===== config.mk =====
export PLATFORM = asap7
export DESIGN_NAME = mult_share_arbiter_flat
export DESIGN_NICKNAME = d
export VERILOG_FILES = /design/src/rtl/mult_share_arbiter_if.sv /design/src/rtl/mult_share_arbiter.sv /design/src/flat_wrapper.sv
export SDC_FILE = /design/constraint.sdc
export NUM_CORES = 1
export LEC_CHECK = 0
export BUFFER_PORTS_ARGS = -buffer_cell BUFx2_ASAP7_75t_R
export CORE_ASPECT_RATIO = 1.25
export CORE_MARGIN = 2
export CORE_UTILIZATION = 53
export CORNER = TC
export CTS_BUF_LIST = BUFx4_ASAP7_75t_R
export DETAILED_ROUTE_END_ITERATION = 6
export GPL_ROUTABILITY_DRIVEN = 1
export GPL_TIMING_DRIVEN = 0
export PLACE_DENSITY = 0.75
export RECOVER_POWER = 50
export SETUP_SLACK_MARGIN = 5.0
export SLEW_MARGIN = 20
export SYNTH_ARGS = -nofsm -noshare
export SYNTH_HDL_FRONTEND = slang
export SYNTH_SLANG_ARGS = --single-unit

===== constraint.sdc =====
# times in ps, capacitances in fF
create_clock -name clk -period 3300 [get_ports clk]
set_input_delay 0 -clock clk [delete_from_list [all_inputs] [get_ports clk]]
set_output_delay 0 -clock clk [all_outputs]
set_load 0.5 [all_outputs]

===== src/rtl/mult_share_arbiter_if.sv =====
// mult_share_arbiter_if: request/response bundle between requesters and the shared multiplier
//   req_valid/req_ready : per-requester handshake, NUM_REQ bits
//   req_a/req_b         : packed operands, requester k at [k*OPERAND_SIZE +: OPERAND_SIZE]
//   rsp_valid/rsp_ready : single response handshake
//   rsp_id              : index of the requester owning the response
//   rsp_product         : unsigned product, 2*OPERAND_SIZE bits
//   busy                : arbiter has a transaction in flight
interface mult_share_arbiter_if #(
    parameter int OPERAND_SIZE = 16,
    parameter int NUM_REQ      = 4,
    parameter int ID_W         = 2
);
    logic [NUM_REQ-1:0]              req_valid;
    logic [NUM_REQ-1:0]              req_ready;
    logic [NUM_REQ*OPERAND_SIZE-1:0] req_a;
    logic [NUM_REQ*OPERAND_SIZE-1:0] req_b;
    logic                            rsp_valid;
    logic                            rsp_ready;
    logic [ID_W-1:0]                 rsp_id;
    logic [2*OPERAND_SIZE-1:0]       rsp_product;
    logic                            busy;

    modport master (
        output req_valid, req_a, req_b, rsp_ready,
        input  req_ready, rsp_valid, rsp_id, rsp_product, busy
    );

    modport slave (
        input  req_valid, req_a, req_b, rsp_ready,
        output req_ready, rsp_valid, rsp_id, rsp_product, busy
    );
endinterface


===== src/rtl/mult_share_arbiter.sv =====
// mult_share_arbiter: round-robin sharing of one combinational array multiplier among NUM_REQ requesters
//   clk   : rising-edge clock
//   rst_n : asynchronous active-low reset
//   bus   : mult_share_arbiter_if.slave (request ports, tagged response port, busy)
// mult_32: exact unsigned operandSize x operandSize array multiplier (combinational)
//   a, b    : operands
//   product : a*b, 2*operandSize bits
module mult_32 #(
    parameter int operandSize = 16
) (
    input  logic [operandSize-1:0]   a,
    input  logic [operandSize-1:0]   b,
    output logic [2*operandSize-1:0] product
);
    // Sum of shifted partial-product rows, one row per bit of b.
    always_comb begin
        product = '0;
        for (int i = 0; i < operandSize; i++)
            if (b[i]) product = product + ({{operandSize{1'b0}}, a} << i);
    end
endmodule

module mult_share_arbiter #(
    parameter int OPERAND_SIZE = 16,
    parameter int NUM_REQ      = 4,
    parameter int ID_W         = 2
) (
    input logic                 clk,
    input logic                 rst_n,
    mult_share_arbiter_if.slave bus
);
    localparam int W  = OPERAND_SIZE;
    localparam int IW = $clog2(NUM_REQ);

    typedef enum logic [1:0] {IDLE, MULT, RESP} state_t;

    state_t          state;
    state_t          next_state;
    logic [IW-1:0]   ptr;
    logic [IW-1:0]   gnt;
    logic [IW-1:0]   idx;
    logic            found;
    logic [W-1:0]    a_arr [NUM_REQ];
    logic [W-1:0]    b_arr [NUM_REQ];
    logic [W-1:0]    a_q;
    logic [W-1:0]    b_q;
    logic [IW-1:0]   id_q;
    logic [2*W-1:0]  prod;
    logic [ID_W-1:0] rsp_id_q;
    logic [2*W-1:0]  rsp_prod_q;

    genvar k;
    for (k = 0; k < NUM_REQ; k++) begin : g_unpack
        assign a_arr[k] = bus.req_a[k*W +: W];
        assign b_arr[k] = bus.req_b[k*W +: W];
    end

    // First valid requester at or after ptr, wrapping modulo NUM_REQ.
    always_comb begin
        gnt   = '0;
        found = 1'b0;
        idx   = '0;
        for (int i = 0; i < NUM_REQ; i++) begin
            idx = IW'((int'(ptr) + i) % NUM_REQ);
            if (!found && bus.req_valid[idx]) begin
                gnt   = idx;
                found = 1'b1;
            end
        end
    end

    mult_32 #(.operandSize(W)) u_mult (
        .a       (a_q),
        .b       (b_q),
        .product (prod)
    );

    always_ff @(posedge clk or negedge rst_n) begin
        if (!rst_n) state <= IDLE;
        else        state <= next_state;
    end

    always_comb begin
        next_state = state;
        case (state)
            IDLE:    next_state = found ? MULT : IDLE;
            MULT:    next_state = RESP;
            RESP:    next_state = bus.rsp_ready ? IDLE : RESP;
            default: next_state = IDLE;
        endcase
    end

    always_ff @(posedge clk or negedge rst_n) begin
        if (!rst_n) begin
            ptr        <= '0;
            a_q        <= '0;
            b_q        <= '0;
            id_q       <= '0;
            rsp_id_q   <= '0;
            rsp_prod_q <= '0;
        end else if (state == IDLE && found) begin
            a_q  <= a_arr[gnt];
            b_q  <= b_arr[gnt];
            id_q <= gnt;
            ptr  <= (gnt == IW'(NUM_REQ - 1)) ? '0 : gnt + 1'b1;
        end else if (state == MULT) begin
            rsp_prod_q <= prod;
            rsp_id_q   <= ID_W'(id_q);
        end
    end

    // Gated by rst_n so no grant is advertised while reset is held.
    assign bus.req_ready   = (rst_n && state == IDLE && found) ? (NUM_REQ'(1) << gnt) : '0;
    assign bus.rsp_valid   = (state == RESP);
    assign bus.busy        = (state != IDLE);
    assign bus.rsp_id      = rsp_id_q;
    assign bus.rsp_product = rsp_prod_q;
endmodule


===== src/flat_wrapper.sv =====
// flat-port wrapper written by rule: the top's interface ports become plain ports
module mult_share_arbiter_flat 
#(
    parameter int OPERAND_SIZE = 16,
    parameter int NUM_REQ      = 4,
    parameter int ID_W         = 2
)
  (clk, rst_n, bus_req_valid, bus_req_a, bus_req_b, bus_rsp_ready, bus_req_ready, bus_rsp_valid, bus_rsp_id, bus_rsp_product, bus_busy);
  mult_share_arbiter_if #(.OPERAND_SIZE(OPERAND_SIZE), .NUM_REQ(NUM_REQ), .ID_W(ID_W)) bus_i ();
  input logic clk;
  input logic rst_n;
  input wire logic [$bits(bus_i.req_valid)-1:0] bus_req_valid;
  input wire logic [$bits(bus_i.req_a)-1:0] bus_req_a;
  input wire logic [$bits(bus_i.req_b)-1:0] bus_req_b;
  input wire logic [$bits(bus_i.rsp_ready)-1:0] bus_rsp_ready;
  output wire logic [$bits(bus_i.req_ready)-1:0] bus_req_ready;
  output wire logic [$bits(bus_i.rsp_valid)-1:0] bus_rsp_valid;
  output wire logic [$bits(bus_i.rsp_id)-1:0] bus_rsp_id;
  output wire logic [$bits(bus_i.rsp_product)-1:0] bus_rsp_product;
  output wire logic [$bits(bus_i.busy)-1:0] bus_busy;
  assign bus_i.req_valid = bus_req_valid;
  assign bus_i.req_a = bus_req_a;
  assign bus_i.req_b = bus_req_b;
  assign bus_i.rsp_ready = bus_rsp_ready;
  assign bus_req_ready = bus_i.req_ready;
  assign bus_rsp_valid = bus_i.rsp_valid;
  assign bus_rsp_id = bus_i.rsp_id;
  assign bus_rsp_product = bus_i.rsp_product;
  assign bus_busy = bus_i.busy;
  mult_share_arbiter #(.OPERAND_SIZE(OPERAND_SIZE), .NUM_REQ(NUM_REQ), .ID_W(ID_W)) u_core (.clk(clk), .rst_n(rst_n), .bus(bus_i));
endmodule

==> results.toml, run 1 <==
[worst_hold_path]
hold_path_depth = 4
hp-start = "bus_req_b[35]"
hold_class = "in -> reg"

[yosys]
async_flop_share_pct = 100
synth_area_sq_um = 365
yosysUniqueCellTypes = 54
ys_warn_count = 1
synth_area_per_cell_sq_um = 0.116
synth_top_cell_by_area = "DFFASRHQNx1"
seq_area_frac_synth_pct = 7.48
synthCells = 3149
synth.area.top_cells = "DFFASRHQNx1 (7.5%), AO21x1 (6.5%), XNOR2x2 (6.2%)"
ys_ff_latch = 72
synth.top_cell.area_share_pct = 7.48
synth_ff_type = "DFFASRHQNx1"

[critical_path]
cp.required_ps = 3347
cp_top_family = "compound AO/OA/AOI/OAI gates"
worstPathArrival_ps = 3257
cp_slowest_cell = "DFFASRHQNx1"
cp_max_fo = 10
critPathLaunchType = "flip-flop"
endpoint_kind = "flip-flop"
slowest_delay_ps = 84
crit_top_cell = "FAx1"
worstPathBufferInverterCount = 14
reg2regPathDepth = 102
cp_num_cells = 102
critPathKind = "reg -> reg"
timing.rr.start = "u_core.b_q[1]"
worstSetupStartpoint = "u_core.b_q[1]"

[layout]
synthToLayoutAreaGrowth_pct = 9.94
multi_input_area_sq_um = 311
drive_above_1_share_pct = 46.3
fillers = 3838
nets = 3763
antenna_cells = 0
final_cells = 3779
seqCellArea_sq_um = 27.3

[drt]
vias = 33000
drt_iter0_markers = 794
finalWirelength_mm = 10.1
first_pass_iters = 5
ant_nets = 0
vias_per_cell = 8.72
drc_errors = 0
wire_per_inst_um = 2.68

[sta]
setup_viol = 0
clock_skew_ps = 5.23
clock.fmax_ghz = 0.312
finalCritPeriodShare_pct = 97.3
drv_slew = 0
hold_violations = 0
worst_pin_slew_ps = 205
rsz0062_at_grt = "no"
setup_slack_ps = 89.8
finalCriticalPeriod_ps = 3210
max_slew_margin_pct = 36.0

[cts]
clock_latency_ps = 67
cts.clk_slew.worst_paths_ps = 27
cts.sinks = 72
cts_tree = "done"
htree_levels = 3
numCtsBuffers = 9
cts_buffer_depth = 2
root_buffer = "BUFx4"

[placement]
port_buffers = 174
hpwlAfterDp_mm = 8.33
placed_cells = 3616
dp_slack_ps = -305
place.gp.congestion = 0.628

[floorplan]
ioPinCount = 175
dieArea_sq_um = 916
num_rows = 108
dieHeight_um = 33.3
initial_utilization_pct = 53.5
core_sq_um = 682
die_w_um = 27.5

[flow_run]
cap_violations = 0

[outcome]
status = "finished clean"

[global_route]
grt_usage_pct = 12.6
grt_pass1_wl_mm = 15.2
grt_max_degree = 38
gr-total-overflow = 0
grt_pass1_vias = 28900
==> kinds of logic (layout without fill, tap and decap cells) <==
family                     after synthesis  in the layout  share of synthesized area (%)
AOI/OAI and AO/OA                     1002           1002                           35.7
xor gates and xnor gates               178            178                           7.84
adders and majority gates              197            197                           8.48
buffers and inverters                  436            779                           7.44
DFF                                     72             72                           7.48
other                                    1             72                         0.0120
and+or+nand+nor                       1263           1263                           33.0
==> layer usage <==
metal | routed length [um] | GRT usage, % | up-vias
M7 | 0 | 0 | -
M6 | 0 | 0.0199 | 0
M5 | 368 | 2.80 | 4
M4 | 986 | 1.75 | 247
M3 | 5710 | 30.5 | 2174
M2 | 3080 | 25.1 | 18300
M1 | - | - | 12300
==> cell usage in the layout, fill, tap and decap left out, types with 76 or more instances in the layout <==
| cell type | Yosys | routed |
|---|---|---|
| OA211x2 | 82 | 82 |
| AND2x2 | 215 | 215 |
| BUFx2 | 229 | 510 |
| INVx1 | 184 | 184 |
| OR4x1 | 77 | 76 |
| OR3x1 | 153 | 153 |
| OR2x2 | 91 | 91 |
| NOR2x1 | 156 | 155 |
| XNOR2x2 | 142 | 142 |
| AO21x1 | 272 | 267 |
| MAJx2 | 127 | 127 |
| AND3x1 | 133 | 133 |
| NAND2x1 | 217 | 217 |
| OA21x2 | 151 | 151 |
==> final cells by class <==
cell class | instances | area share, %
multi-input cells | 2640 | 77.4
flip-flops and latches | 72 | 6.80
repair buffers | 333 | 6.27
plain buffers | 245 | 4.75
inverters | 185 | 2.02
well taps | 216 | 1.57
tie cells | 72 | 0.785
clock buffers | 10 | 0.254
clock inverters | 6 | 0.134
==> final timing paths <==
kind	end	slack (ps)
min	u_core.b_q[3]	3
min in group asynchronous	u_core.bus.rsp_product[29]	15
max in group asynchronous	u_core.bus.rsp_product[7]	3170
max reg2reg	u_core.bus.rsp_product[30]	90
min reg2reg	u_core.bus.rsp_product[29]	58
max	u_core.bus.rsp_product[30]	90
==> sequential cells by signal, indices dropped and copies added (netlist names) <==
signal and count:
u_core.bus.rsp_id 2, u_core.ptr 2, u_core.id_q 2, u_core.a_q 16, u_core.state 2, u_core.b_q 16, u_core.bus.rsp_product 32
==> synthesized netlist by cell type, types with 82 or more instances <==
cell type and instances:
AND2x2 215, NOR2x1 156, OA21x2 151, OA211x2 82, OR2x2 91, AND3x1 133, AO21x1 272, NAND2x1 217
XNOR2x2 142, BUFx2 229, INVx1 184, MAJx2 127, OR3x1 153
==> through the flow <==
| stage | area (sq um) | setup TNS [ps] | utilization (%) | hold WS, ps |
|---|---|---|---|---|
| finish | 401 | 0 | 58.9 | 2.82 |
| global route | 401 | 0 | 58.9 | 0.229 |
| CTS | 399 | 0 | 58.6 | 0.142 |
| detailed placement | 388 | -1733 | 57.0 | 2.14 |
| global placement | 387 | -2558 | 56.8 | 28.9 |
| floorplan | 368 | 0 | - | -21.2 |
==> worst register-to-register path: cells and delay by family, from the launching register on <==
kind,cells,stage delay (ps)
AOI/OAI and AO/OA,32,912
adders and majority gates,20,859
and+or+nand+nor,33,840
buffers and inverters,14,389
xor gates and xnor gates,3,108
DFF,1,84
==> what timing repair did <==
| action | 4_1_cts | 5_1_grt |
|---|---|---|
| cloned | 0 | 0 |
| setup buffers | 14 | 23 |
| endpoints found under the setup margin | 9 | 5 |
| endpoints found under the hold margin | 105 | 6 |
| pin swaps | 12 | 28 |
| hold buffers | 110 | 6 |
| gates resized for setup | 7 | 21 |
Power of run 1 is left out: the tool's default activity adds up to more than one toggle a clock period on the data nets, which glitch-free logic cannot reach.
==> inputs of run 2 (changes only) <==
--- a/config.mk
+++ b/config.mk
@@ -9,3 +9,3 @@
 export CORE_ASPECT_RATIO = 1.25
-export CORE_MARGIN = 2
+export CORE_MARGIN = 1.2
 export CORE_UTILIZATION = 53
==> constraint.sdc (replaced) <==
# times in ps, capacitances in fF
create_clock -name clk -period 3300 [get_ports clk]
set_input_delay 660 -clock clk [delete_from_list [all_inputs] [get_ports clk]]
set_output_delay 660 -clock clk [all_outputs]
set_load 0.5 [all_outputs]
==> run 2 against run 1 <==
Clock skew is 1.4 ps higher. Global-route usage is 1.2 points higher. Wire length is 2.7% lower. Critical endpoint unchanged. Cell count is 3.1% lower. Critical path type unchanged. Design area is 2.0% lower.
==> results.toml, run 2 (same netlist as run 1, synthesis figures left out) <==
[critical_path]
cp_top_family = "adder cells"
worstPathArrival_ps = 3264
endpoint_kind = "flip-flop"
cp_max_fo = 19
reg2regPathDepth = 102
cp_slowest_cell = "DFFASRHQNx1"
timing.rr.start = "u_core.a_q[3]"
slowest_delay_ps = 79
setup.worst_path.end = "u_core.bus.rsp_product[30]"
rrSetupSlack_ps = 84
cp.required_ps = 3349
crit_top_cell = "FAx1"
timing.rr.end = "u_core.bus.rsp_product[30]"
worstSetupStartpoint = "u_core.a_q[3]"
cp_num_cells = 102
critPathLaunchType = "flip-flop"
worstPathBufferInverterCount = 16
critPathKind = "reg -> reg"

[global_route]
grt.busiest_layer = "M3"
grt_pass1_vias = 28600
grt_pass1_wl_mm = 14.8
grt_max_degree = 39
gr-usage-m4_pct = 1.29
gr-total-overflow = 0
grt_usage_pct = 13.8
grtUsagem3_pct = 32.9
m2_usage_pct = 28.3

[drt]
vias_per_cell = 8.81
wire_per_inst_um = 2.70
vias = 32300
first_pass_iters = 4
finalWirelength_mm = 9.87
drt_iter0_markers = 712
drc_errors = 0
ant_nets = 0

[sta]
clock_skew_ps = 6.60
whs_ps = 57.5
finalCritPeriodShare_pct = 97.4
clock.fmax_ghz = 0.311
drv_slew = 0
finalCriticalPeriod_ps = 3216
hold_violations = 0
max_slew_margin_pct = 37.7
worst_pin_slew_ps = 200
setup_viol = 0
rsz0062_at_grt = "no"

[flow_run]
cap_violations = 0

[layout]
layout_commonest_cell = "BUFx2"
synthToLayoutAreaGrowth_pct = 7.72
mostFrequentLayoutCells = "BUFx2 (394), AO21x1 (270), NAND2x1 (217), AND2x2 (215), INVx1 (183)"
largest_reg_flops = 32
seqCellArea_sq_um = 27.3
nets = 3646
fillers = 3913
stdcell_area_sq_um = 393
drive_above_1_share_pct = 44.4
multi_input_area_sq_um = 311
antenna_cells = 0

[cts]
cts.clk_slew.worst_paths_ps = 29
cts_tree = "done"
clock_latency_ps = 69
cts_buffer_depth = 2
htree_levels = 3
root_buffer = "BUFx4"
numCtsBuffers = 9
cts.sinks = 72

[placement]
hpwlAfterDp_mm = 8.17
place.gp.congestion = 0.625
port_buffers = 174
placed_area_sq_um = 388

[floorplan]
ioPinCount = 175
dieArea_sq_um = 821
initial_utilization_pct = 53.5
core_sq_um = 682
die_w_um = 25.9
num_rows = 108
dieHeight_um = 31.7

[outcome]
status = "finished clean"

[worst_hold_path]
hold_class = "reg -> reg"
[run 2: cell type report]
class	instances	area share [%]
sequential	72	6.94
tap	216	1.60
timing repair buffer	215	4.20
multi-input combinational	2640	79.0
inverter	185	2.07
buffer	246	4.92
clock inverter	7	0.252
tie	72	0.801
clock buffer	9	0.234
[run 2: timing repair]
| action | 4_1_cts | 5_1_grt |
|---|---|---|
| hold buffers | 0 | 0 |
| pin swaps | 11 | 24 |
| endpoints found under the setup margin | 9 | 5 |
| resized for setup | 10 | 16 |
| hold endpoints to repair | 0 | 0 |
| setup buffers | 12 | 23 |
[run 2: worst min-delay path by stage]
| stage | cells past startpoint | slack [ps] | to | from |
|---|---|---|---|---|
| 4_1_cts | 1 | 57 | u_core.bus.rsp_product[29] | u_core.bus.rsp_product[29] |
| 5_1_grt | 1 | 59 | u_core.bus.rsp_product[29] | u_core.bus.rsp_product[29] |
| 3_5_place_dp | 1 | 58 | u_core.bus.rsp_product[29] | u_core.bus.rsp_product[29] |
| 2_1_floorplan | 1 | 56 | u_core.bus.rsp_product[18] | u_core.bus.rsp_product[18] |
| 6_report | 1 | 57 | u_core.bus.rsp_product[29] | u_core.bus.rsp_product[29] |
| 3_3_place_gp | 1 | 58 | u_core.bus.rsp_product[29] | u_core.bus.rsp_product[29] |
[run 2: through the flow]
step                      util, %  instances  setup WS, ps  setup TNS, ps
after floorplan                 -       3220          39.1              0
after global placement       56.8       3610          -337          -2562
after detailed placement     57.0       3616          -292          -1618
after CTS                    57.4       3642          23.8              0
after global routing         57.7       3662          4.40              0
final                        57.7       3662          84.4              0
[run 2: worst reg2reg max path, delay by kind of cell, from the launching register on]
family / cells / stage delay [ps]
and+or+nand+nor: 30 / 781
DFF: 1 / 79
adders and majority gates: 22 / 922
xor gates and xnor gates: 4 / 142
buffers and inverters: 16 / 391
AOI/OAI and AO/OA: 30 / 884
[run 2: routing by layer]
layer | routed length (um) | part of all wire, % | vias to the layer above
M4 | 962 | 9.7 | 245
M5 | 372 | 3.8 | 4
M6 | 0 | 0 | 2
M7 | 0 | 0 | -
M3 | 5490 | 56 | 2142
M2 | 3040 | 31 | 17800
M1 | - | - | 12000
Power of run 2 is left out for the same reason.
==> inputs of run 3 (changes only) <==
Settings changed: CTS_BUF_LIST BUFx4_ASAP7_75t_R to BUFx16f_ASAP7_75t_R.
==> run 3 against run 2 <==
Critical endpoint unchanged. Design area up 0.49%. Clock-buffer cell count stayed put. Via count down 0.33%. Utilization increased by 0.28 points. Sequential cell count is the same. Cell count did not move. Register-to-register slack better by 4 ps.
==> results.toml, run 3 (same netlist as run 1, synthesis figures left out) <==
[sta]
finalSetupTns_ps = 0
setup_viol = 0
setup_slack_ps = 88.9
drv_slew = 0
finalCritPeriodShare_pct = 97.3
worst_pin_slew_ps = 197
finalCriticalPeriod_ps = 3211
clock.fmax_ghz = 0.311
clock_skew_ps = 6.03
rsz0062_at_grt = "no"
max_slew_margin_pct = 38.5
hold_violations = 0

[drt]
first_pass_iters = 4
vias = 32200
drc_errors = 0
wire_per_inst_um = 2.70
drt_iter0_markers = 693
vias_per_cell = 8.79
finalWirelength_mm = 9.88
ant_nets = 0

[layout]
drive_above_1_share_pct = 44.4
stdcell_area_sq_um = 395
synthToLayoutAreaGrowth_pct = 8.25
layout_commonest_cell = "BUFx2"
mostFrequentLayoutCells = "BUFx2 (394), AO21x1 (271), NAND2x1 (217), AND2x2 (215), INVx1 (183)"
largest_reg_flops = 32
nets = 3646
antenna_cells = 0

[critical_path]
crit_top_cell = "FAx1"
critPathKind = "reg -> reg"
endpoint_kind = "flip-flop"
timing.rr.start = "u_core.b_q[0]"
cp_slowest_cell = "FAx1"
cp.required_ps = 3329
critPathLaunchType = "flip-flop"
worstSetupStartpoint = "u_core.b_q[0]"
slowest_delay_ps = 79
worstPathArrival_ps = 3240
cp_max_fo = 28

[placement]
hpwlAfterDp_mm = 8.17
port_buffers = 174
dp_slack_ps = -292
place.gp.congestion = 0.625
placed_area_sq_um = 388

[cts]
cts.clk_slew.worst_paths_ps = 13
root_buffer = "BUFx16f"
cts_tree = "done"
cts_buffer_depth = 2
cts.sinks = 72
numCtsBuffers = 9
clock_latency_ps = 50
htree_levels = 3
cts_hold_buf = 0

[floorplan]
initial_utilization_pct = 53.5
num_rows = 108
ioPinCount = 175
core_sq_um = 682
dieHeight_um = 31.7
die_w_um = 25.9
dieArea_sq_um = 821

[flow_run]
cap_violations = 0

[global_route]
grt_max_degree = 39
gr-total-overflow = 0
grt_pass1_wl_mm = 14.8
grt_usage_pct = 13.8
grt_pass1_vias = 28600

[worst_hold_path]
hold_class = "reg -> reg"
hp-start = "u_core.bus.rsp_product[29]"

[outcome]
status = "finished clean"
[run 3: worst max-delay path: cells and delay by family, from the launching register on]
family | cells | cell delay [ps]
AO/OA/AOI/OAI | 30 | 898
XOR/XNOR | 4 | 140
adder cells (fa/ha/maj) | 22 | 908
buffers and inverters | 14 | 354
flip-flops | 1 | 62
AND/OR/NAND/NOR | 30 | 796
[run 3: what timing repair did]
| action | 4_1_cts | 5_1_grt |
|---|---|---|
| setup buffers | 12 | 23 |
| resized for setup | 10 | 14 |
| endpoints found under the setup margin | 9 | 5 |
| pin swaps | 11 | 24 |
| gates cloned | 0 | 0 |
[run 3: final timing paths]
kind / end / slack, ps / cells past startpoint
max: u_core.bus.rsp_product[30] / 89 / 100
min: u_core.bus.rsp_product[29] / 59 / 1
max reg2reg: u_core.bus.rsp_product[30] / 89 / 100
min reg2reg: u_core.bus.rsp_product[29] / 59 / 1
max in group asynchronous: u_core.b_q[5] / 2563 / 2
min in group asynchronous: u_core.bus.rsp_product[10] / 615 / 1
[run 3: layout make-up]
cell class	instances	area, sq um
Buffer	246	19.3
Clock buffer	9	2.89
Timing Repair Buffer	215	16.5
Sequential cell	72	27.3
Fill cell	3881	287
Tie cell	72	3.15
Clock inverter	7	0.991
Inverter	185	8.12
Multi-Input combinational cell	2640	311
Tap cell	216	6.30
[run 3: through the flow]
stage / hold WS [ps] / utilization, % / cells
after floorplan: 56.0 / - / 3220
after global placement: 58.1 / 56.8 / 3610
after detailed placement: 58.5 / 57.0 / 3616
after CTS: 58.2 / 57.7 / 3642
after global routing: 60.2 / 58.0 / 3662
final: 58.6 / 58.0 / 3662
[run 3: layer usage]
metal  wire length (um)  GRT usage, %  up-vias
M1                    -             -    12000
M2                 3050          28.3    17700
M3                 5500          33.0     2132
M4                  943          1.31      252
M5                  386          3.36        2
M6                    0             0        0
M7                    0             0        -
Power of run 3 is left out for the same reason.
